The PDK used here is ASAP7 with modified .lib files: the timing, capacitance and power values were changed, while the .lef, .gds and wire RC files are unchanged. All results below are for the modified .lib, and differ from what the original PDK gives.

==> src/rtl/pipeline_hazard_ctrl_if.sv <==
// Hazard-control signal bundle between the RV32 pipeline datapath and pipeline_hazard_ctrl.
// The datapath side is master (drives register ids/status), the controller is slave.
interface pipeline_hazard_ctrl_if;
   logic [4:0] Rs1D, Rs2D;
   logic [4:0] Rs1E, Rs2E, RdE;
   logic [4:0] RdM, RdW;
   logic       RegWriteM, RegWriteW;
   logic [1:0] ResultSrcE;
   logic       PCSrcE;
   logic       MemReqM, MemReadyM;
   logic       StallF, StallD, StallE, StallM;
   logic       FlushD, FlushE, FlushW;
   logic [1:0] ForwardAE, ForwardBE;

   modport master (
      output Rs1D, Rs2D, Rs1E, Rs2E, RdE, RdM, RdW, RegWriteM, RegWriteW,
             ResultSrcE, PCSrcE, MemReqM, MemReadyM,
      input  StallF, StallD, StallE, StallM, FlushD, FlushE, FlushW,
             ForwardAE, ForwardBE
   );

   modport slave (
      input  Rs1D, Rs2D, Rs1E, Rs2E, RdE, RdM, RdW, RegWriteM, RegWriteW,
             ResultSrcE, PCSrcE, MemReqM, MemReadyM,
      output StallF, StallD, StallE, StallM, FlushD, FlushE, FlushW,
             ForwardAE, ForwardBE
   );
endinterface

==> src/rtl/pipeline_hazard_ctrl.sv <==
// Stall/flush/forwarding controller for the 5-stage RV32 pipeline (warm-up, load-use, mem wait).
// Optional perf counters are built only when HAZARD_PERF_EN is defined.
module pipeline_hazard_ctrl #(
   parameter int unsigned INIT_CYC    = 2,
   parameter int unsigned MEM_TIMEOUT = 255
) (
   input  logic                  clk,
   input  logic                  rst_n,
   pipeline_hazard_ctrl_if.slave hz,
   output logic [1:0]            state,
   output logic                  mem_timeout_err,
   output logic [31:0]           stall_cnt,
   output logic [31:0]           flush_cnt,
   output logic [31:0]           memwait_cnt
);
   typedef enum logic [1:0] {
      S_INIT    = 2'b00,
      S_RUN     = 2'b01,
      S_MEMWAIT = 2'b10,
      S_ABORT   = 2'b11
   } state_t;

   localparam logic [3:0] INIT_LAST = 4'(INIT_CYC - 1);
   localparam logic [7:0] WAIT_MAX  = 8'(MEM_TIMEOUT);

   state_t     st;
   logic [3:0] init_cnt;
   logic [7:0] wait_cnt;

   logic mem_miss, load_use;
   logic stall_f, stall_d, stall_e, stall_m;
   logic flush_d, flush_e, flush_w;

   // M-stage result is younger than W, so it takes priority.
   function automatic logic [1:0] fwd_sel(input logic [4:0] rs,
                                          input logic wm, input logic [4:0] rdm,
                                          input logic ww, input logic [4:0] rdw);
      if (wm && (rdm != 5'd0) && (rdm == rs))      return 2'b10;
      else if (ww && (rdw != 5'd0) && (rdw == rs)) return 2'b01;
      else                                         return 2'b00;
   endfunction

   always_comb begin
      mem_miss = hz.MemReqM & ~hz.MemReadyM;
      load_use = (hz.ResultSrcE == 2'b01) && (hz.RdE != 5'd0) &&
                 ((hz.RdE == hz.Rs1D) || (hz.RdE == hz.Rs2D));
      stall_f = 1'b0;
      stall_d = 1'b0;
      stall_e = 1'b0;
      stall_m = 1'b0;
      flush_d = 1'b0;
      flush_e = 1'b0;
      flush_w = 1'b0;
      unique case (st)
         S_INIT: begin
            flush_d = 1'b1;
            flush_e = 1'b1;
         end
         S_RUN, S_MEMWAIT: begin
            // While waiting, the branch in E is frozen and re-evaluated once memory answers.
            if ((st == S_RUN && mem_miss) || (st == S_MEMWAIT && !hz.MemReadyM)) begin
               stall_f = 1'b1;
               stall_d = 1'b1;
               stall_e = 1'b1;
               stall_m = 1'b1;
               flush_w = 1'b1;
            end else if (hz.PCSrcE) begin
               flush_d = 1'b1;
               flush_e = 1'b1;
            end else if (load_use) begin
               stall_f = 1'b1;
               stall_d = 1'b1;
               flush_e = 1'b1;
            end
         end
         S_ABORT: begin
            flush_d = 1'b1;
            flush_e = 1'b1;
            flush_w = 1'b1;
         end
      endcase
   end

   assign hz.StallF    = stall_f;
   assign hz.StallD    = stall_d;
   assign hz.StallE    = stall_e;
   assign hz.StallM    = stall_m;
   assign hz.FlushD    = flush_d;
   assign hz.FlushE    = flush_e;
   assign hz.FlushW    = flush_w;
   assign hz.ForwardAE = fwd_sel(hz.Rs1E, hz.RegWriteM, hz.RdM, hz.RegWriteW, hz.RdW);
   assign hz.ForwardBE = fwd_sel(hz.Rs2E, hz.RegWriteM, hz.RdM, hz.RegWriteW, hz.RdW);
   assign state        = st;

   always_ff @(posedge clk) begin
      if (!rst_n) begin
         st              <= S_INIT;
         init_cnt        <= 4'd0;
         wait_cnt        <= 8'd0;
         mem_timeout_err <= 1'b0;
      end else begin
         unique case (st)
            S_INIT: begin
               init_cnt <= init_cnt + 4'd1;
               if (init_cnt == INIT_LAST) st <= S_RUN;
            end
            S_RUN: begin
               if (mem_miss) begin
                  st       <= S_MEMWAIT;
                  wait_cnt <= 8'd1;
               end
            end
            S_MEMWAIT: begin
               // A ready arriving on the timeout cycle still completes the access.
               if (hz.MemReadyM) begin
                  st       <= S_RUN;
                  wait_cnt <= 8'd0;
               end else if (wait_cnt == WAIT_MAX) begin
                  st              <= S_ABORT;
                  wait_cnt        <= 8'd0;
                  mem_timeout_err <= 1'b1;
               end else begin
                  wait_cnt <= wait_cnt + 8'd1;
               end
            end
            S_ABORT: st <= S_RUN;
         endcase
      end
   end

`ifdef HAZARD_PERF_EN
   logic [31:0] stall_q, flush_q, memwait_q;

   always_ff @(posedge clk) begin
      if (!rst_n) begin
         stall_q   <= 32'd0;
         flush_q   <= 32'd0;
         memwait_q <= 32'd0;
      end else begin
         if (stall_f)                   stall_q   <= stall_q + 32'd1;
         if (flush_e && st != S_INIT)   flush_q   <= flush_q + 32'd1;
         if (st == S_MEMWAIT)           memwait_q <= memwait_q + 32'd1;
      end
   end

   assign stall_cnt   = stall_q;
   assign flush_cnt   = flush_q;
   assign memwait_cnt = memwait_q;
`else
   assign stall_cnt   = 32'd0;
   assign flush_cnt   = 32'd0;
   assign memwait_cnt = 32'd0;
`endif
endmodule

==> src/flat_wrapper.sv <==
// flat-port wrapper written by rule: the top's interface ports become plain ports
module pipeline_hazard_ctrl_flat 
#(
   parameter int unsigned INIT_CYC    = 2,
   parameter int unsigned MEM_TIMEOUT = 255
)
  (clk, rst_n, state, mem_timeout_err, stall_cnt, flush_cnt, memwait_cnt, hz_Rs1D, hz_Rs2D, hz_Rs1E, hz_Rs2E, hz_RdE, hz_RdM, hz_RdW, hz_RegWriteM, hz_RegWriteW, hz_ResultSrcE, hz_PCSrcE, hz_MemReqM, hz_MemReadyM, hz_StallF, hz_StallD, hz_StallE, hz_StallM, hz_FlushD, hz_FlushE, hz_FlushW, hz_ForwardAE, hz_ForwardBE);
  pipeline_hazard_ctrl_if hz_i ();
  input  logic clk;
  input  logic rst_n;
  output logic [1:0] state;
  output logic mem_timeout_err;
  output logic [31:0] stall_cnt;
  output logic [31:0] flush_cnt;
  output logic [31:0] memwait_cnt;
  input wire logic [$bits(hz_i.Rs1D)-1:0] hz_Rs1D;
  input wire logic [$bits(hz_i.Rs2D)-1:0] hz_Rs2D;
  input wire logic [$bits(hz_i.Rs1E)-1:0] hz_Rs1E;
  input wire logic [$bits(hz_i.Rs2E)-1:0] hz_Rs2E;
  input wire logic [$bits(hz_i.RdE)-1:0] hz_RdE;
  input wire logic [$bits(hz_i.RdM)-1:0] hz_RdM;
  input wire logic [$bits(hz_i.RdW)-1:0] hz_RdW;
  input wire logic [$bits(hz_i.RegWriteM)-1:0] hz_RegWriteM;
  input wire logic [$bits(hz_i.RegWriteW)-1:0] hz_RegWriteW;
  input wire logic [$bits(hz_i.ResultSrcE)-1:0] hz_ResultSrcE;
  input wire logic [$bits(hz_i.PCSrcE)-1:0] hz_PCSrcE;
  input wire logic [$bits(hz_i.MemReqM)-1:0] hz_MemReqM;
  input wire logic [$bits(hz_i.MemReadyM)-1:0] hz_MemReadyM;
  output wire logic [$bits(hz_i.StallF)-1:0] hz_StallF;
  output wire logic [$bits(hz_i.StallD)-1:0] hz_StallD;
  output wire logic [$bits(hz_i.StallE)-1:0] hz_StallE;
  output wire logic [$bits(hz_i.StallM)-1:0] hz_StallM;
  output wire logic [$bits(hz_i.FlushD)-1:0] hz_FlushD;
  output wire logic [$bits(hz_i.FlushE)-1:0] hz_FlushE;
  output wire logic [$bits(hz_i.FlushW)-1:0] hz_FlushW;
  output wire logic [$bits(hz_i.ForwardAE)-1:0] hz_ForwardAE;
  output wire logic [$bits(hz_i.ForwardBE)-1:0] hz_ForwardBE;
  assign hz_i.Rs1D = hz_Rs1D;
  assign hz_i.Rs2D = hz_Rs2D;
  assign hz_i.Rs1E = hz_Rs1E;
  assign hz_i.Rs2E = hz_Rs2E;
  assign hz_i.RdE = hz_RdE;
  assign hz_i.RdM = hz_RdM;
  assign hz_i.RdW = hz_RdW;
  assign hz_i.RegWriteM = hz_RegWriteM;
  assign hz_i.RegWriteW = hz_RegWriteW;
  assign hz_i.ResultSrcE = hz_ResultSrcE;
  assign hz_i.PCSrcE = hz_PCSrcE;
  assign hz_i.MemReqM = hz_MemReqM;
  assign hz_i.MemReadyM = hz_MemReadyM;
  assign hz_StallF = hz_i.StallF;
  assign hz_StallD = hz_i.StallD;
  assign hz_StallE = hz_i.StallE;
  assign hz_StallM = hz_i.StallM;
  assign hz_FlushD = hz_i.FlushD;
  assign hz_FlushE = hz_i.FlushE;
  assign hz_FlushW = hz_i.FlushW;
  assign hz_ForwardAE = hz_i.ForwardAE;
  assign hz_ForwardBE = hz_i.ForwardBE;
  pipeline_hazard_ctrl #(.INIT_CYC(INIT_CYC), .MEM_TIMEOUT(MEM_TIMEOUT)) u_core (.clk(clk), .rst_n(rst_n), .hz(hz_i), .state(state), .mem_timeout_err(mem_timeout_err), .stall_cnt(stall_cnt), .flush_cnt(flush_cnt), .memwait_cnt(memwait_cnt));
endmodule
==> config.mk <==
export PLATFORM = asap7
export DESIGN_NAME = pipeline_hazard_ctrl_flat
export DESIGN_NICKNAME = d
export VERILOG_FILES = /design/src/rtl/pipeline_hazard_ctrl_if.sv /design/src/rtl/pipeline_hazard_ctrl.sv /design/src/flat_wrapper.sv
export SDC_FILE = /design/constraint.sdc
export NUM_CORES = 1
export LEC_CHECK = 0
export BUFFER_PORTS_ARGS = -buffer_cell BUFx2_ASAP7_75t_R
export CAP_MARGIN = 40
export CORE_MARGIN = 0.5
export CORE_UTILIZATION = 40
export CORNER = WC
export CTS_CLUSTER_DIAMETER = 8
export DETAILED_ROUTE_END_ITERATION = 8
export HOLD_SLACK_MARGIN = 5.0
export MAX_ROUTING_LAYER = M5
export PLACE_DENSITY = 0.78
export RECOVER_POWER = 100
export SLEW_MARGIN = 20
export SYNTH_ARGS = -nofsm -noshare
export SYNTH_HDL_FRONTEND = slang
export SYNTH_SLANG_ARGS = --single-unit
export WC_NLDM_LIB_FILES = /design/modified/asap7sc7p5t_AO_RVT_SS_nldm_211120.lib /design/modified/asap7sc7p5t_INVBUF_RVT_SS_nldm_220122.lib /design/modified/asap7sc7p5t_OA_RVT_SS_nldm_211120.lib /design/modified/asap7sc7p5t_SIMPLE_RVT_SS_nldm_211120.lib /design/modified/asap7sc7p5t_SEQ_RVT_SS_nldm_220123.lib
==> constraint.sdc <==
# times in ps, capacitances in fF
create_clock -name clk -period 880 [get_ports clk]
set_clock_uncertainty 10 [all_clocks]
set_input_delay 44 -clock clk [delete_from_list [all_inputs] [get_ports clk]]
set_output_delay 44 -clock clk [all_outputs]
set_load 1 [all_outputs]
==> asap7_excerpts/config.mk <==
# Excerpt of asap7/config.mk
# A value set with ?= is a default, which the design's own settings replace.
export DONT_USE_CELLS          = *x1p*_ASAP7* *xp*_ASAP7*
export DONT_USE_CELLS          += SDF* ICG*
export IO_PLACER_H             ?= M4
export IO_PLACER_V             ?= M5
export MIN_ROUTING_LAYER       ?= M2
export MIN_CLK_ROUTING_LAYER   ?= M4
export MAX_ROUTING_LAYER       ?= M7
==> asap7_excerpts/tech.lef <==
# Excerpt of asap7/lef/asap7_tech_1x_201209.lef
LAYER M2
  TYPE ROUTING ;
  DIRECTION HORIZONTAL ;
  WIDTH 0.018 ;
  PITCH 0.045 0.036 ;
END M2
LAYER M3
  TYPE ROUTING ;
  DIRECTION VERTICAL ;
  PITCH 0.036 ;
  WIDTH 0.018 ;
END M3
LAYER M4
  TYPE ROUTING ;
  DIRECTION HORIZONTAL ;
  PITCH 0.048 ;
  WIDTH 0.024 ;
END M4
LAYER M5
  TYPE ROUTING ;
  DIRECTION VERTICAL ;
  PITCH 0.048 ;
  WIDTH 0.024 ;
END M5
LAYER M6
  TYPE ROUTING ;
  DIRECTION HORIZONTAL ;
  PITCH 0.064 ;
  WIDTH 0.032 ;
END M6
LAYER M7
  TYPE ROUTING ;
  DIRECTION VERTICAL ;
  PITCH 0.064 ;
  WIDTH 0.032 ;
  TYPE ROUTING ;
  DIRECTION VERTICAL ;
END M7
# Excerpt of asap7/lef/asap7sc7p5t_28_R_1x_220121a.lef
SITE asap7sc7p5t
  CLASS CORE ;
  SIZE 0.054 BY 0.270 ;
END asap7sc7p5t
==> asap7_excerpts/setRC.tcl <==
# Excerpt of asap7/setRC.tcl
# kohm/um and fF/um, for estimates until the routed wires are extracted.
set_layer_rc -layer M2 -resistance 4.62311E-02 -capacitance 1.84542E-01
set_layer_rc -layer M3 -resistance 3.63251E-02 -capacitance 1.53955E-01
set_layer_rc -layer M4 -resistance 2.03083E-02 -capacitance 1.89434E-01
set_layer_rc -layer M5 -resistance 1.93005E-02 -capacitance 1.71593E-01
set_layer_rc -layer M6 -resistance 1.18619E-02 -capacitance 1.76146E-01
set_layer_rc -layer M7 -resistance 1.25311E-02 -capacitance 1.47030E-01
set_wire_rc -signal -resistance 3.23151E-02 -capacitance 1.73323E-01
set_wire_rc -clock -resistance 5.13971E-02 -capacitance 1.44549E-01
==> asap7_excerpts/modified/cells.lib <==
/* modified .lib: these are not the original PDK's values */
/* An excerpt, not the whole library; the values are the modified ones that the flow read. Cells:
   for some kinds of gate, the type with the most total area after synthesis of the first run. It
   also covers part of the worst setup path after layout of the first run. Some of that path's arcs
   have their delay table, with only the index points near the path's slews and loads. Further
   tables are examples, with their first few index points only. Units and nominal conditions, the
   same in each file, are given once. Everything else is left out. */
/* /design/modified/asap7sc7p5t_AO_RVT_SS_nldm_211120.lib (modified) */
library (asap7sc7p5t_AO_RVT_SS_nldm_211120) {
  delay_model : table_lookup;
  capacitive_load_unit (1,ff);
  leakage_power_unit : "1pW";
  time_unit : "1ps";
  voltage_unit : "1V";
  nom_voltage : 0.63;
  lu_table_template (delay_template_7x7_x1) {
    variable_1 : input_net_transition;
    variable_2 : total_output_net_capacitance;
  }
  cell (AO21x1_ASAP7_75t_R) {
    area : 0.08748;
    leakage_power () {
      value : 1675.35;
    }
    pin (Y) {
      direction : output;
      function : "(A1 * A2) + (B)";
      max_capacitance : 46.08;
      timing () {
        related_pin : "A1";
        timing_sense : positive_unate;
        timing_type : combinational;
        cell_rise (delay_template_7x7_x1) {
          index_1 ("5, 10");
          index_2 ("0.72, 1.44, 2.88");
          values ( \
            "24.0398, 29.1553, 38.5801", \
            "25.27, 30.3885, 39.8119" \
          );
        }
      }
    }
    pin (A1) {
      direction : input;
      capacitance : 0.42704;
    }
    pin (A2) {
      direction : input;
      capacitance : 0.438449;
    }
    pin (B) {
      direction : input;
      capacitance : 0.439187;
    }
  }
}
/* /design/modified/asap7sc7p5t_INVBUF_RVT_SS_nldm_220122.lib (modified) */
library (asap7sc7p5t_INVBUF_RVT_SS_nldm_211120) {
  lu_table_template (delay_template_7x7_x1) {
    variable_1 : input_net_transition;
    variable_2 : total_output_net_capacitance;
  }
  power_lut_template (power_template_7x7_x1) {
    variable_1 : input_transition_time;
    variable_2 : total_output_net_capacitance;
  }
  cell (BUFx2_ASAP7_75t_R) {
    area : 0.0729;
    leakage_power () {
      value : 2036.77;
    }
    pin (Y) {
      direction : output;
      function : "A";
      max_capacitance : 92.16;
      timing () {
        related_pin : "A";
        timing_sense : positive_unate;
        timing_type : combinational;
        cell_rise (delay_template_7x7_x1) {
          index_1 ("10, 20");
          index_2 ("1.44, 2.88, 5.76");
          values ( \
            "31.039, 37.3182, 48.6004", \
            "35.2785, 41.5011, 52.9111" \
          );
        }
      }
      internal_power () {
        related_pin : "A";
        rise_power (power_template_7x7_x1) {
          index_1 ("5, 10, 20");
          index_2 ("1.44, 2.88, 5.76");
          values ( \
            "0.268391, 0.280615, 0.290182", \
            "0.26468, 0.276495, 0.286164", \
            "0.256517, 0.266529, 0.276736" \
          );
        }
      }
    }
    pin (A) {
      direction : input;
      capacitance : 0.369745;
    }
  }
  cell (INVx1_ASAP7_75t_R) {
    area : 0.04374;
    leakage_power () {
      value : 565.726;
    }
    pin (Y) {
      direction : output;
      function : "!A";
      max_capacitance : 46.08;
    }
    pin (A) {
      direction : input;
      capacitance : 0.567191;
    }
  }
  cell (INVx6_ASAP7_75t_R) {
    area : 0.11664;
    pin (Y) {
      direction : output;
      function : "!A";
      max_capacitance : 368.64;
      timing () {
        related_pin : "A";
        timing_sense : negative_unate;
        timing_type : combinational;
        cell_fall (delay_template_7x7_x1) {
          index_1 ("80, 160");
          index_2 ("5.76, 11.52");
          values ( \
            "31.1712, 42.748", \
            "42.049, 58.4209" \
          );
        }
      }
    }
    pin (A) {
      direction : input;
      capacitance : 3.16727;
    }
  }
}
/* /design/modified/asap7sc7p5t_OA_RVT_SS_nldm_211120.lib (modified) */
library (asap7sc7p5t_OA_RVT_SS_nldm_211120) {
  lu_table_template (delay_template_7x7_x1) {
    variable_1 : input_net_transition;
    variable_2 : total_output_net_capacitance;
  }
  cell (OA21x2_ASAP7_75t_R) {
    area : 0.10206;
    leakage_power () {
      value : 2420.81;
    }
    pin (Y) {
      direction : output;
      function : "(A1 * B) + (A2 * B)";
      max_capacitance : 92.16;
      timing () {
        related_pin : "A1";
        timing_sense : positive_unate;
        timing_type : combinational;
        cell_rise (delay_template_7x7_x1) {
          index_1 ("5, 10");
          index_2 ("1.44, 2.88");
          values ( \
            "37.4447, 44.6394", \
            "39.3432, 46.5479" \
          );
        }
      }
    }
    pin (A1) {
      direction : input;
      capacitance : 0.456574;
    }
    pin (A2) {
      direction : input;
      capacitance : 0.483202;
    }
    pin (B) {
      direction : input;
      capacitance : 0.473131;
    }
  }
}
/* /design/modified/asap7sc7p5t_SIMPLE_RVT_SS_nldm_211120.lib (modified) */
library (asap7sc7p5t_SIMPLE_RVT_SS_nldm_211120) {
  lu_table_template (delay_template_7x7_x1) {
    variable_1 : input_net_transition;
    variable_2 : total_output_net_capacitance;
  }
  power_lut_template (power_template_7x7_x1) {
    variable_1 : input_transition_time;
    variable_2 : total_output_net_capacitance;
  }
  cell (AND3x1_ASAP7_75t_R) {
    area : 0.08748;
    leakage_power () {
      value : 1311.79;
    }
    pin (Y) {
      direction : output;
      function : "(A * B * C)";
      max_capacitance : 46.08;
      timing () {
        related_pin : "A";
        timing_sense : positive_unate;
        timing_type : combinational;
        cell_rise (delay_template_7x7_x1) {
          index_1 ("5, 10");
          index_2 ("0.72, 1.44");
          values ( \
            "53.0753, 62.7305", \
            "55.0787, 64.677" \
          );
        }
      }
    }
    pin (A) {
      direction : input;
      capacitance : 0.532208;
    }
    pin (B) {
      direction : input;
      capacitance : 0.495799;
    }
    pin (C) {
      direction : input;
      capacitance : 0.495033;
    }
  }
  cell (NAND2x1_ASAP7_75t_R) {
    area : 0.08748;
    leakage_power () {
      value : 1336.07;
    }
    pin (Y) {
      direction : output;
      function : "(!A) + (!B)";
      max_capacitance : 46.08;
      timing () {
        related_pin : "B";
        timing_sense : negative_unate;
        timing_type : combinational;
        cell_rise (delay_template_7x7_x1) {
          index_1 ("40, 80");
          index_2 ("1.44, 2.88, 5.76");
          values ( \
            "27.0367, 36.0847, 53.202", \
            "36.1672, 48.4155, 66.9616" \
          );
        }
      }
    }
    pin (A) {
      direction : input;
      capacitance : 0.776915;
    }
    pin (B) {
      direction : input;
      capacitance : 0.776533;
    }
  }
  cell (NOR2x1_ASAP7_75t_R) {
    area : 0.08748;
    leakage_power () {
      value : 1284.9;
    }
    pin (Y) {
      direction : output;
      function : "(!A * !B)";
      max_capacitance : 46.08;
      timing () {
        related_pin : "A";
        timing_sense : negative_unate;
        timing_type : combinational;
        cell_rise (delay_template_7x7_x1) {
          index_1 ("5, 10");
          index_2 ("0.72, 1.44");
          values ( \
            "12.1319, 16.1775", \
            "13.5518, 17.6274" \
          );
        }
      }
    }
    pin (A) {
      direction : input;
      capacitance : 0.864989;
    }
    pin (B) {
      direction : input;
      capacitance : 0.879202;
    }
  }
  cell (OR2x2_ASAP7_75t_R) {
    area : 0.08748;
    pin (Y) {
      direction : output;
      function : "(A) + (B)";
      max_capacitance : 92.16;
      timing () {
        related_pin : "A";
        timing_sense : positive_unate;
        timing_type : combinational;
        cell_rise (delay_template_7x7_x1) {
          index_1 ("40, 80");
          index_2 ("1.44, 2.88, 5.76");
          values ( \
            "49.4483, 56.175, 68.4586", \
            "63.6659, 70.5445, 82.9156" \
          );
        }
      }
    }
    pin (A) {
      direction : input;
      capacitance : 0.406809;
    }
    pin (B) {
      direction : input;
      capacitance : 0.418666;
    }
  }
  cell (OR4x2_ASAP7_75t_R) {
    area : 0.11664;
    pin (Y) {
      direction : output;
      function : "(A) + (B) + (C) + (D)";
      max_capacitance : 92.16;
      timing () {
        related_pin : "A";
        timing_sense : positive_unate;
        timing_type : combinational;
        cell_fall (delay_template_7x7_x1) {
          index_1 ("20, 40");
          index_2 ("2.88, 5.76");
          values ( \
            "92.7769, 107.173", \
            "98.4207, 112.822" \
          );
        }
      }
    }
    pin (A) {
      direction : input;
      capacitance : 0.475068;
    }
    pin (B) {
      direction : input;
      capacitance : 0.43668;
    }
    pin (C) {
      direction : input;
      capacitance : 0.434641;
    }
    pin (D) {
      direction : input;
      capacitance : 0.450025;
    }
  }
  cell (OR5x1_ASAP7_75t_R) {
    area : 0.11664;
    leakage_power () {
      value : 1527.68;
    }
    pin (Y) {
      direction : output;
      function : "(A) + (B) + (C) + (D) + (E)";
      max_capacitance : 46.08;
    }
    pin (A) {
      direction : input;
      capacitance : 0.41543;
    }
    pin (B) {
      direction : input;
      capacitance : 0.373876;
    }
    pin (C) {
      direction : input;
      capacitance : 0.372547;
    }
    pin (D) {
      direction : input;
      capacitance : 0.373648;
    }
    pin (E) {
      direction : input;
      capacitance : 0.405636;
    }
  }
  cell (TIELOx1_ASAP7_75t_R) {
    area : 0.04374;
    leakage_power () {
      value : 1.51943;
    }
    pin (L) {
      direction : output;
      function : "0";
    }
  }
  cell (XNOR2x2_ASAP7_75t_R) {
    area : 0.16038;
    leakage_power () {
      value : 4559.14;
    }
    pin (Y) {
      direction : output;
      function : "(A * B) + (!A * !B)";
      max_capacitance : 92.16;
      timing () {
        related_pin : "A";
        timing_sense : positive_unate;
        timing_type : combinational;
        when : "B";
        cell_rise (delay_template_7x7_x1) {
          index_1 ("5, 10, 20");
          index_2 ("1.44, 2.88");
          values ( \
            "39.9601, 47.3348", \
            "41.6185, 48.9957", \
            "44.887, 52.2507" \
          );
        }
      }
      internal_power () {
        related_pin : "B";
        when : "!A";
        rise_power (power_template_7x7_x1) {
          index_1 ("5, 10, 20");
          index_2 ("1.44, 2.88, 5.76");
          values ( \
            "0.478223, 0.485046, 0.491651", \
            "0.473847, 0.480526, 0.487156", \
            "0.46953, 0.476249, 0.482911" \
          );
        }
      }
    }
    pin (A) {
      direction : input;
      capacitance : 0.875125;
    }
    pin (B) {
      direction : input;
      capacitance : 0.833027;
    }
  }
}
/* /design/modified/asap7sc7p5t_SEQ_RVT_SS_nldm_220123.lib (modified) */
library (asap7sc7p5t_SEQ_RVT_SS_nldm_220123) {
  lu_table_template (delay_template_7x7) {
    variable_1 : input_net_transition;
    variable_2 : total_output_net_capacitance;
  }
  power_lut_template (passive_power_template_7x1) {
    variable_1 : input_transition_time;
  }
  cell (DFFHQNx1_ASAP7_75t_R) {
    area : 0.2916;
    leakage_power () {
      value : 3242.69;
    }
    pin (QN) {
      direction : output;
      function : "IQN";
      max_capacitance : 46.08;
      timing () {
        related_pin : "CLK";
        timing_sense : non_unate;
        timing_type : rising_edge;
        cell_rise (delay_template_7x7) {
          index_1 ("20, 40");
          index_2 ("2.88, 5.76, 11.52, 23.04");
          values ( \
            "84.1273, 102.92, 136.735, 202.545", \
            "90.1775, 108.967, 142.786, 208.609" \
          );
        }
      }
    }
    pin (CLK) {
      direction : input;
      capacitance : 0.334978;
      internal_power () {
        when : "(!D * !QN)";
        fall_power (passive_power_template_7x1) {
          index_1 ("5, 10, 20");
          values ( \
            "0.482893, 0.480643, 0.476259" \
          );
        }
      }
    }
    pin (D) {
      direction : input;
      capacitance : 0.393545;
    }
    ff (IQN,IQNN) {
      clocked_on : "CLK";
      next_state : "!D";
    }
  }
}
(results with the modified .lib)
# After elaboration in Yosys (flattened, before gate mapping)
# Index checks and enable logic that the tools add are counted.
[word_totals]
reg_bits = 15
input_bits = 44
wordCells = 72
[op_classes]
add_sub_neg = 2
n_eq_ne = 15
n_mux = 26
bitwise = 2
n_reduce_logical = 23
[op_table]
columns = ["operator", "n"]
rows = [
  ["5-bit == test", 6],
  ["8-bit two-way mux", 3],
  ["8-bit one-hot mux with 2 select lines", 1],
  ["5-bit nonzero test", 3],
  ["1-bit two-way mux", 12],
  ["2-bit two-way mux", 6],
  ["1-bit logical AND", 10],
  ["8-bit by 1-bit adder with 8-bit output, second input constant", 1],
  ["8-bit == test, second input constant", 1],
  ["2-bit one-hot mux with 4 select lines", 1],
  ["1-bit one-hot mux with 2 select lines", 3],
  ["3-bit AND reduction", 2],
  ["4-bit by 1-bit adder with 4-bit output, second input constant", 1],
  ["2-bit by 1-bit == test with 1-bit output, second input constant", 2],
  ["2-bit == test, second input constant", 2],
  ["4-bit by 1-bit == test with 1-bit output, second input constant", 1],
  ["2-bit by 1-bit inequality test with 1-bit output, second input constant", 2],
  ["2-bit OR reduction", 2],
  ["3-bit inequality test, second input constant", 1],
  ["2-bit logical NOT", 1],
  ["1-bit logical OR", 2],
  ["2-bit AND reduction", 1],
  ["2-bit nonzero test", 1],
  ["1-bit AND", 1],
  ["other kinds (2)", 2],
]

# Longest topological paths before layout
# Gate-level depths: netlist of the first run.
[depth]
depth_word = 7
ltp_mapped = 7
mapped_depth_nobuf = 5

# Worst setup path after synthesis of the first run
# No wires, ideal clock.
[synth_path]
path_kind = "register -> register"
startpoint = "reg u_core.st[1] (netlist: u_core.state[1])"
endpoint = "reg u_core.wait_cnt[3]"
arrival_time_ps = 430.3
required_time_ps = 862.6
slack_ps = 432.3
path_stages_with_launch = 8
n_path_buf = 2
period_less_slack_ps = 447.7
path_cell_list = "DFFHQNx1 -> BUFx12f -> INVx6 -> OR4x2 -> AND2x4 -> OA21x2 -> OA211x2 -> BUFx6f"
[synth_between]
elab_chain_cells = 3
elab_cells_between_ends = 6
[synth_lines]
columns = ["element", "line_no", "text"]
rows = [
  ["from (decl)", "pipeline_hazard_ctrl.sv:26", "state_t st;"],
  ["from (signal assigned)", "pipeline_hazard_ctrl.sv:97", "st <= S_INIT;"],
  ["from (signal assigned)", "pipeline_hazard_ctrl.sv:105", "if (init_cnt == INIT_LAST) st <= S_RUN;"],
  ["from (signal assigned)", "pipeline_hazard_ctrl.sv:109", "st <= S_MEMWAIT;"],
  ["2-bit by 1-bit == test with 1-bit output or 2-bit == test (tied branches)", "pipeline_hazard_ctrl.sv:102", "unique case (st)"],
  ["2-bit by 1-bit inequality test with 1-bit output (no line) or 2-bit nonzero test (tied branches)", "-", ""],
  ["2-bit AND reduction (no line)", "-", ""],
  ["to (signal assigned)", "pipeline_hazard_ctrl.sv:123", "wait_cnt <= wait_cnt + 8'd1;"],
  ["to (decl)", "pipeline_hazard_ctrl.sv:28", "logic [7:0] wait_cnt;"],
]
# Parallel ways exist; a longest one is shown, timed or not.
# A chain may end at the register's enable or synchronous reset.

# Final worst setup path of the first run
[layout_path]
startpoint = "reg u_core.st[1] (netlist: u_core.state[1])"
endpoint = "out hz_FlushW"
[layout_between]
elab_chain_cells = 5
elab_cells_between_ends = 9
[layout_lines]
columns = ["element", "line_no", "text"]
rows = [
  ["2-bit by 1-bit == test with 1-bit output or 2-bit == test (tied branches)", "pipeline_hazard_ctrl.sv:54, pipeline_hazard_ctrl.sv:61", ""],
  ["1-bit logical AND", "pipeline_hazard_ctrl.sv:61", "if ((st == S_RUN && mem_miss) || (st == S_MEMWAIT && !hz.MemReadyM)) begin"],
  ["1-bit logical OR", "pipeline_hazard_ctrl.sv:61", ""],
  ["1-bit two-way mux", "pipeline_hazard_ctrl.sv:61", ""],
  ["1-bit one-hot mux with 2 select lines (*)", "pipeline_hazard_ctrl.sv:54", "unique case (st)"],
  ["to (decl)", "flat_wrapper.sv:35", "output wire logic [$bits(hz_i.FlushW)-1:0] hz_FlushW;"],
]
# Every way passes the cells marked *; elsewhere a longest branch is shown, timed or not.

# The excerpt's cells in the synthesized netlist of the first run
[synth_cell_usage]
columns = ["lib_cell", "n", "total_area_um2"]
rows = [
  ["BUFx2", 104, 7.582],
  ["DFFHQNx1", 15, 4.374],
  ["XNOR2x2", 20, 3.208],
  ["AND3x1", 10, 0.875],
  ["NAND2x1", 10, 0.875],
  ["OA21x2", 7, 0.714],
  ["NOR2x1", 7, 0.612],
  ["OR5x1", 4, 0.467],
  ["AO21x1", 5, 0.437],
  ["OR2x2", 3, 0.262],
  ["INVx1", 5, 0.219],
  ["INVx6", 1, 0.117],
  ["OR4x2", 1, 0.117],
  ["TIELOx1", 1, 0.044],
  ["types not in the excerpt (14)", 50, 6.284],
  ["all cells", 243, 26.186],
]

# Worst setup path after layout of the first run, arc by arc
# Loads are pin plus wire capacitance. Wire resistance can move a delay away from a plain table lookup.
[layout_path_start]
path_kind = "register -> output"
launch_clk_at_ps = 68.5
[layout_path_arcs]
columns = ["lib_cell", "pins", "edges", "wire_delay_in_ps", "in_slew_ps", "fanout", "output_load_fF", "cell_delay_ps", "t_out_ps"]
rows = [
  ["DFFHQNx1", "CLK -> QN", "rise -> rise", 0.0, 36.7, 5, 6.28, 110.8, 179.2],
  ["INVx6", "A -> Y", "rise -> fall", 0.4, 95.2, 5, 3.79, 28.8, 208.5],
  ["OR4x2", "A -> Y", "fall -> fall", 0.4, 31.6, 6, 3.38, 98.5, 307.4],
  ["NAND2x1", "B -> Y", "fall -> rise", 0.2, 49.4, 5, 3.42, 42.1, 349.7],
  ["OR2x2", "A -> Y", "rise -> rise", 0.3, 57.4, 1, 0.41, 50.8, 400.8],
  ["BUFx2", "A -> Y", "rise -> rise", 0.0, 15.1, 1, 1.23, 32.2, 433.0],
]
[layout_path_end]
arrival_time_ps = 433.2
required_time_ps = 826.0
slack_ps = 392.8

(results with the modified .lib)
==> flow_summary.yaml, run 1 <==
floorplanning:
  die_w_um: 9.09
  rows: 29
  die-height_um: 9.09
  initial_core_util_pct: 41.6
  num_io_pins: 154
  dieArea_sq_um: 82.6
  coreArea_sq_um: 63.0
route:
  drtAntennaViolNets: 0
  num_vias: 1769
  drt_iter0_drc: 22
  drt-total-wl_um: 432
  vias_per_cell: 5.07
  dr.pass1.iters: 2
  drcViolationCount: 0
  wl_per_cell_um: 1.24
logic_synthesis:
  syn-instance-count: 243
  yosysWarnings: 1
  synth_area_per_cell_sq_um: 0.108
  ys_types: 28
  syn_area_sq_um: 26.2
  yosysSeqAreaShare_pct: 16.7
  synth_seq_cells: 15
setup_path:
  rr_endpoint: "u_core.wait_cnt[7]$_SDFFE_PN0P_"
  critPathLaunchType: "register"
  crit_path_max_fanout: 6
  r2r_cells: 5
  required_ps: 826
  crit_type: "reg2out"
  worst_setup_path_end_kind: "output port"
  worstPathArrival_ps: 433
  worstReg2RegStart: "u_core.wait_cnt[0]$_SDFFE_PN0P_"
  rrSetupSlack_ps: 425
min_path:
  hp-class: "in2reg"
  hold_end: "u_core.wait_cnt[0]$_SDFFE_PN0P_"
  min_path_cells: 2
  hp-start: "rst_n"
clock_tree:
  cts_hold_repair.buffers: 0
  insertion_delay_ps: 69
  cts_root_buf: "BUFx2"
  cts_buffers: 3
  cts_resized: 0
  max-clock-path-buffers: 2
  cts_tree: "built"
  postCtsSetupBuffers: 0
  clkSinkCount: 15
  cts.clk_slew.worst_paths_ps: 39
  htree_levels: 1
timing:
  hold_viol_final: 0
  worst_pin_slew_ps: 115
  rsz0062_at_grt: "no"
  whs_ps: 25.2
  fin_crit_sh_pct: 55.4
  relSlewSlack_pct: 64.1
  fin_tns_setup_ps: 0
  maxSlewViolCount: 0
  period_needed_ps: 487
  setup_viol: 0
  max_freq_mhz: 2050
cells_and_area:
  final_cells: 349
  diodes: 0
  area_growth_pct: 7.46
  layout-drive-gt1-share_pct: 40.5
  nets: 336
placed_design:
  dp_hpwl_um: 393
  dp_cells: 345
  numPortBuffers: 57
  gp_congestion: 0.584
power:
  pwr-share-clk_pct: 17.9
  p_sw_w: 0.0000148
  seqPwrFrac_pct: 36.0
  switching_share_pct: 24.5
  intPower_w: 0.0000451
  p_per_area_mw_per_mm2: 2140
  leakage_nw: 333
  comb_power_share_pct: 46.2
  vdd_drop_max_uv: 675
status:
  status: "finished, final reports clean"
global_routing:
  grt_pass1_vias: 1842
  overflow: 0
  grt_max_degree: 12
  grt_first_pass_wirelength_um: 682
  grt_usage_pct: 8.32
job:
  drv_cap: 0
==> cells in the final DEF (no fill, tap or decap), drive strengths merged <==
master and instances:
TIELO 96, BUF 61, XNOR2 20, DFFHQN 15
XOR2 13, AND3 10, NAND2 10, AND2 8
OA21 7, NOR2 7, OAI21 6, INV 6
AO21 5, OR3 5, OR2 5, OR5 4
AND5 3, OR4 3, AND4 2, AOI21 2
OA211 2, AO221 1
==> registers in the layout (all words and copies together) (netlist names) <==
signal / cells
u_core.wait_cnt: 8
u_core.state: 2
u_core.mem_timeout_err: 1
u_core.init_cnt: 4
==> synth_stat cells <==
cell type	instances	area share [%]
OR4x1	2	0.78
OR3x1	5	1.7
AND2x4	1	0.56
OR2x2	3	1.0
BUFx2	104	29
OR2x4	2	0.89
AND2x2	7	2.3
AOI21x1	2	0.89
INVx1	5	0.84
BUFx12f	1	1.0
AND4x1	2	0.78
DFFHQNx1	15	17
NOR2x1	7	2.3
OR5x1	4	1.8
AND3x1	10	3.3
OA211x2	2	0.89
AND5x1	3	1.3
TIELOx1	1	0.17
NAND2x1	10	3.3
AO21x1	5	1.7
OA21x2	7	2.7
INVx6	1	0.45
OR4x2	1	0.45
XNOR2x2	20	12
BUFx6f	3	1.7
XOR2x2	13	8.0
OAI21x1	6	2.7
AO221x1	1	0.56
==> critical path: stages (launching register included) <==
cell and delay [ps]:
DFFHQNx1 111, INVx6 29, OR4x2 98, NAND2x1 42, OR2x2 51, BUFx2 32
==> per-stage QoR <==
step | power [W] | util (%) | instance area (sq um) | setup WS [ps]
after global routing | 0.0000621 | 44.7 | 28.1 | 373
after CTS | 0.0000604 | 44.8 | 28.2 | 386
after floorplan | 0.0000550 | - | 30.3 | 432
after detailed placement | 0.0000503 | 44.3 | 27.9 | 428
final | 0.0000602 | 44.7 | 28.1 | 393
after global placement | 0.0000501 | 44.3 | 27.9 | 432
==> metal layers <==
metal  vias to the layer above  routed length [um]  track usage (%)
M7                           -                   0                -
M6                           0                   0                -
M5                           0                  61             4.05
M4                          99                  44             2.54
M3                         179                 192             12.9
M2                         805                 133             11.8
M1                         686                   -                -
==> logic make-up after synthesis <==
kind of cell / synth area share [%]
buffers and inverters: 32.9
AND/OR/NAND/NOR: 20.6
XOR/XNOR: 20.2
AO/OA/AOI/OAI: 9.41
flip-flops: 16.7
other: 0.167
==> how the worst max path moves through the flow <==
stage	startpoint	end	slack (ps)	cells past startpoint
5_1_grt	u_core.state[1]$_SDFFE_PN0P_	hz_FlushW	373	5
3_5_place_dp	u_core.wait_cnt[0]$_SDFFE_PN0P_	u_core.wait_cnt[7]$_SDFFE_PN0P_	428	5
4_1_cts	u_core.state[1]$_SDFFE_PN0P_	hz_FlushW	386	5
2_1_floorplan	u_core.state[1]$_SDFFE_PN0P_	u_core.wait_cnt[3]$_SDFFE_PN0P_	432	7
3_3_place_gp	u_core.wait_cnt[0]$_SDFFE_PN0P_	u_core.wait_cnt[5]$_SDFFE_PN0P_	432	5
6_report	u_core.state[1]$_SDFFE_PN0P_	hz_FlushW	393	5
==> power groups by stage <==
| stage | clock, W | sequential [W] | combinational, W |
|---|---|---|---|
| final | 0.0000107 | 0.0000216 | 0.0000278 |
| after global routing | 0.0000113 | 0.0000218 | 0.0000290 |
| after CTS | 0.0000108 | 0.0000217 | 0.0000279 |
| after detailed placement | 0 | 0.0000224 | 0.0000279 |
| after global placement | 0 | 0.0000223 | 0.0000277 |
| after floorplan | 0 | 0.0000211 | 0.0000339 |
==> final cells by class <==
type | instances | area [sq um]
timing repair buffer | 57 | 4.16
sequential | 15 | 4.37
fill | 354 | 34.9
inverter | 6 | 0.335
tie | 96 | 4.20
multi-input combinational | 113 | 13.1
tap | 58 | 1.69
clock buffer | 4 | 0.292
(Power assumes the default switching activity.)
==> inputs of run 2 (changes only) <==
- clock period: 880 -> 471 ps (I/O delays scaled with it)
(results with the modified .lib)
==> run 2 against run 1 <==
Clock power grew 93%; largest cell class unchanged; critical endpoint unchanged; via count grew 1.7%; highest routed layer unchanged; critical path type unchanged; largest power group unchanged; first-iteration DRC count grew 18%; count of clock-buffer cells in the layout is the same; worst hold slack gained 9.1 ps.
==> flow_summary.yaml, run 2 (same netlist as run 1, synthesis figures left out) <==
route:
  drt-total-wl_um: 433
  drcViolationCount: 0
  wl_m2_um: 136
  dr_wl_m4_um: 39
  num_vias: 1799
  wl_m3_um: 195
  dr.pass1.iters: 2
  drtAntennaViolNets: 0
  wl_per_cell_um: 1.22
  vias_per_cell: 5.08
  drt_iter0_drc: 26
  top_layer_used: "M5"
setup_path:
  critPathLaunchType: "register"
  crit_path_max_fanout: 6
  worst_setup_path_end_kind: "output port"
  crit_type: "reg2out"
  worstPathArrival_ps: 420
  required_ps: 437
clock_tree:
  cts_resized: 0
  cts_buffers: 3
  cts_root_buf: "BUFx2"
  cts.clk_slew.worst_paths_ps: 40
  max-clock-path-buffers: 2
  insertion_delay_ps: 71
  htree_levels: 1
  clkSinkCount: 15
  cts_tree: "built"
  postCtsSetupBuffers: 0
power:
  p_sw_w: 0.0000284
  p_per_area_mw_per_mm2: 4030
  switching_share_pct: 24.5
  leakage_nw: 351
  comb_power_share_pct: 49.2
  seqPwrFrac_pct: 33.0
  pwr-share-clk_pct: 17.8
  intPower_w: 0.0000872
  vdd_drop_max_uv: 967
cells_and_area:
  ff_latch_area_sq_um: 4.37
  final_cell_mix: "TIELOx1 (96), BUFx2 (63), XNOR2x2 (20)"
  largest_register: "u_core.wait_cnt"
  fill_cells: 350
  nets: 341
  finalInstanceArea_sq_um: 28.8
  diodes: 0
  largest_reg_flops: 8
  layout-drive-gt1-share_pct: 41.6
  area_growth_pct: 9.91
  multi_input_area_sq_um: 13.2
  fin_util_pct: 45.7
  layout_commonest_cell: "TIELOx1"
floorplanning:
  dieArea_sq_um: 82.6
  die-height_um: 9.09
  rows: 29
  die_w_um: 9.09
  initial_core_util_pct: 41.6
  num_io_pins: 154
  coreArea_sq_um: 63.0
timing:
  maxSlewViolCount: 0
  relSlewSlack_pct: 77.8
  period_needed_ps: 453
  max_freq_mhz: 2210
  fin_crit_sh_pct: 96.2
  hold_viol_final: 0
  worst_pin_slew_ps: 71.1
  rsz0062_at_grt: "yes"
  whs_ps: 34.3
  setup_viol: 0
status:
  status: "finished, final reports clean"
placed_design:
  dpl_cell_area_sq_um: 28.5
  numPortBuffers: 57
  dp_hpwl_um: 396
  gp_congestion: 0.586
job:
  drv_cap: 0
global_routing:
  grt_usage_pct: 7.98
  grt_first_pass_wirelength_um: 664
  grt_pass1_vias: 1759
  grt_max_degree: 11
  overflow: 0
min_path:
  hp-class: "in2reg"
-- run 2: cell types whose count changed in the layout (fill, tap and decap cells not counted) --
cell and delta:
AND2x4 +1, AND2x2 -1, BUFx6f +3, BUFx2 +2
-- run 2: worst paths after layout --
path / startpoint / to / slack (ps) / cells past startpoint
max reg2reg: u_core.wait_cnt[3]$_SDFFE_PN0P_ / u_core.wait_cnt[5]$_SDFFE_PN0P_ / 21 / 5
min: rst_n / u_core.wait_cnt[0]$_SDFFE_PN0P_ / 34 / 3
max: u_core.state[1]$_SDFFE_PN0P_ / hz_FlushW / 18 / 5
min reg2reg: u_core.init_cnt[1]$_SDFFE_PN0P_ / u_core.init_cnt[1]$_SDFFE_PN0P_ / 95 / 2
-- run 2: stage by stage --
stage | cells | setup TNS [ps] | setup slack (ps) | total power (W)
2_1_floorplan | 338 | 0 | 23.3 | 0.000102
3_3_place_gp | 349 | 0 | 30.5 | 0.0000977
3_5_place_dp | 349 | 0 | 22.7 | 0.0000980
4_1_cts | 354 | 0 | 13.5 | 0.000118
5_1_grt | 354 | -1.03 | -1.03 | 0.000120
6_report | 354 | 0 | 17.8 | 0.000116
-- run 2: repair_timing --
action | 4_1_cts | 5_1_grt
setup endpoints to repair | 0 | 1
endpoints found under the hold margin | 2 | 0
hold buffers | 1 | 0
-- run 2: power by group through the flow --
stage                     combinational, W  clock (W)  sequential (W)
after global placement           0.0000579          0       0.0000398
final                            0.0000571  0.0000206       0.0000382
after detailed placement         0.0000583          0       0.0000398
after floorplan                  0.0000629          0       0.0000394
after global routing             0.0000596  0.0000217       0.0000384
after CTS                        0.0000585  0.0000207       0.0000384
-- run 2: final cells by class --
| class | count | area share (%) |
|---|---|---|
| timing repair buffer | 62 | 16.5 |
| tap | 58 | 5.88 |
| sequential | 15 | 15.2 |
| inverter | 6 | 1.17 |
| tie | 96 | 14.6 |
| multi-input combinational | 113 | 45.7 |
| clock buffer | 4 | 1.01 |
-- run 2: critical path, stage by stage (launching register included) --
cell,delay [ps]
DFFHQNx1,98
INVx6,25
OR4x2,100
NAND2x1,43
OR2x2,50
BUFx2,32
-- run 2: per-layer routing --
layer	up-vias	track usage, %
M2	832	11.2
M6	0	-
M4	101	2.28
M5	0	3.94
M7	-	-
M1	696	-
M3	170	12.6
==> inputs of run 3 (changes only) <==
==> constraint.sdc (replaced) <==
# times in ps, capacitances in fF
create_clock -name clk -period 500 [get_ports clk]
set_clock_uncertainty 10 [all_clocks]
set_input_delay 25 -clock clk [delete_from_list [all_inputs] [get_ports clk]]
set_output_delay 25 -clock clk [all_outputs]
set_load 2 [all_outputs]
(results with the modified .lib)
==> run 3 against run 2 <==
Final cell count is 0.56% lower; register-to-register slack better by 20 ps; sequential power fell by 5.5%; total power is 2.3% lower; wire length fell by 1.2%; critical path depth is the same; global-route usage is essentially flat; setup slack improved by 3.8 ps.
==> flow_summary.yaml, run 3 (same netlist as run 1, synthesis figures left out) <==
timing:
  worst_pin_slew_ps: 96.7
  setup_viol: 0
  rsz0062_at_grt: "no"
  fin_crit_sh_pct: 95.7
  whs_ps: 35.9
  period_needed_ps: 478
  hold_viol_final: 0
  max_freq_mhz: 2090
  fin_tns_setup_ps: 0
  relSlewSlack_pct: 69.8
  maxSlewViolCount: 0
global_routing:
  overflow: 0
  grt_max_degree: 11
  grt_pass1_vias: 1835
  grt_usage_pct: 7.99
  grt_first_pass_wirelength_um: 668
clock_tree:
  cts_buffers: 3
  htree_levels: 1
  cts_tree: "built"
  clkSinkCount: 15
  cts.clk_slew.worst_paths_ps: 42
  cts_root_buf: "BUFx2"
  insertion_delay_ps: 71
  max-clock-path-buffers: 2
setup_path:
  worst_setup_path_end_kind: "output port"
  crit_path_max_fanout: 6
  slowest_delay_ps: 113
  path_cells: "INVx6, OR4x2, NAND2x1, OR2x2, BUFx2"
  critPathLaunchType: "register"
  crit_start: "u_core.state[1]$_SDFFE_PN0P_"
  crit_type: "reg2out"
  required_ps: 465
  cp_top_family: "simple AND/OR/NAND/NOR gates"
  worstPathArrival_ps: 443
  cpMaxStageDelayCell: "DFFHQNx1"
  worstReg2RegStart: "u_core.wait_cnt[2]$_SDFFE_PN0P_"
  crit_buf_inv: 2
  rrSetupSlack_ps: 41
floorplanning:
  rows: 29
  initial_core_util_pct: 41.6
  dieArea_sq_um: 82.6
  die_w_um: 9.09
  num_io_pins: 154
  coreArea_sq_um: 63.0
  die-height_um: 9.09
placed_design:
  dp_hpwl_um: 388
  gp_congestion: 0.590
  numPortBuffers: 57
  dp_cells: 347
cells_and_area:
  layout-drive-gt1-share_pct: 41.2
  area_growth_pct: 8.57
  ff_latch_area_sq_um: 4.37
  largest_register: "u_core.wait_cnt"
  diodes: 0
  multi_input_area_sq_um: 13.1
  final_cells: 352
  final_cell_mix: "TIELOx1 (96), BUFx2 (63), XNOR2x2 (20)"
  layout_commonest_cell: "TIELOx1"
  fill_cells: 357
  largest_reg_flops: 8
  nets: 339
route:
  drtAntennaViolNets: 0
  vias_per_cell: 5.16
  num_vias: 1817
  wl_per_cell_um: 1.22
  wl_m3_um: 186
  drt_iter0_drc: 16
  dr_wl_m4_um: 44
  drt-total-wl_um: 428
  wl_m2_um: 136
  drcViolationCount: 0
  dr.pass1.iters: 4
job:
  drv_cap: 0
power:
  leakage_nw: 339
  vdd_drop_max_uv: 888
  p_per_area_mw_per_mm2: 3980
min_path:
  hp-start: "rst_n"
  hp-class: "in2reg"
status:
  status: "finished, final reports clean"
[run 3: cell type report]
cell class / count / area share, %
clock buffers: 4 / 1.03
multi-input cells: 113 / 46.1
tie cells: 96 / 14.8
repair buffers: 60 / 15.6
inverters: 6 / 1.18
well taps: 58 / 5.95
flip-flops and latches: 15 / 15.4
[run 3: path summary, 6_finish.rpt]
check	endpoint	cells past startpoint
setup / recovery	hz_FlushW	5
hold / removal	u_core.wait_cnt[0]$_SDFFE_PN0P_	3
setup reg to reg	u_core.wait_cnt[5]$_SDFFE_PN0P_	5
hold reg to reg	u_core.mem_timeout_err$_SDFFE_PN0P_	2
[run 3: what timing repair did]
action | in CTS | in global routing
gates resized for setup | 0 | 0
hold buffers | 1 | 0
setup buffers | 0 | 0
endpoints found under the hold margin | 2 | 0
[run 3: through the flow]
stage | cell area (sq um) | worst slack [ps] | utilization, % | power [W]
4_1_cts | 28.6 | 15.5 | 45.3 | 0.000115
3_3_place_gp | 28.2 | 54.7 | 44.8 | 0.0000965
3_5_place_dp | 28.2 | 50.9 | 44.8 | 0.0000967
2_1_floorplan | 30.3 | 50.9 | - | 0.000101
5_1_grt | 28.4 | 6.84 | 45.1 | 0.000117
6_report | 28.4 | 21.7 | 45.1 | 0.000113
[run 3: layer usage]
metal	vias to the layer above	share of wire [%]	GRT usage (%)
M7	-	0	-
M6	0	0	-
M5	0	14	4.32
M4	98	10	2.18
M3	187	43	12.0
M2	840	32	11.7
M1	692	-	-
[run 3: worst min-delay path: cells and delay by family]
| kind | cells | cell delay, ps |
|---|---|---|
| buffers and inverters | 2 | 74 |
| AOI/OAI and AO/OA | 1 | 40 |
[run 3: report_power, final]
group	internal [W]	switching [W]
Combinational	0.0000349	0.0000225
Sequential	0.0000342	0.00000192
Clock	0.0000123	0.00000710
Total	0.0000814	0.0000315
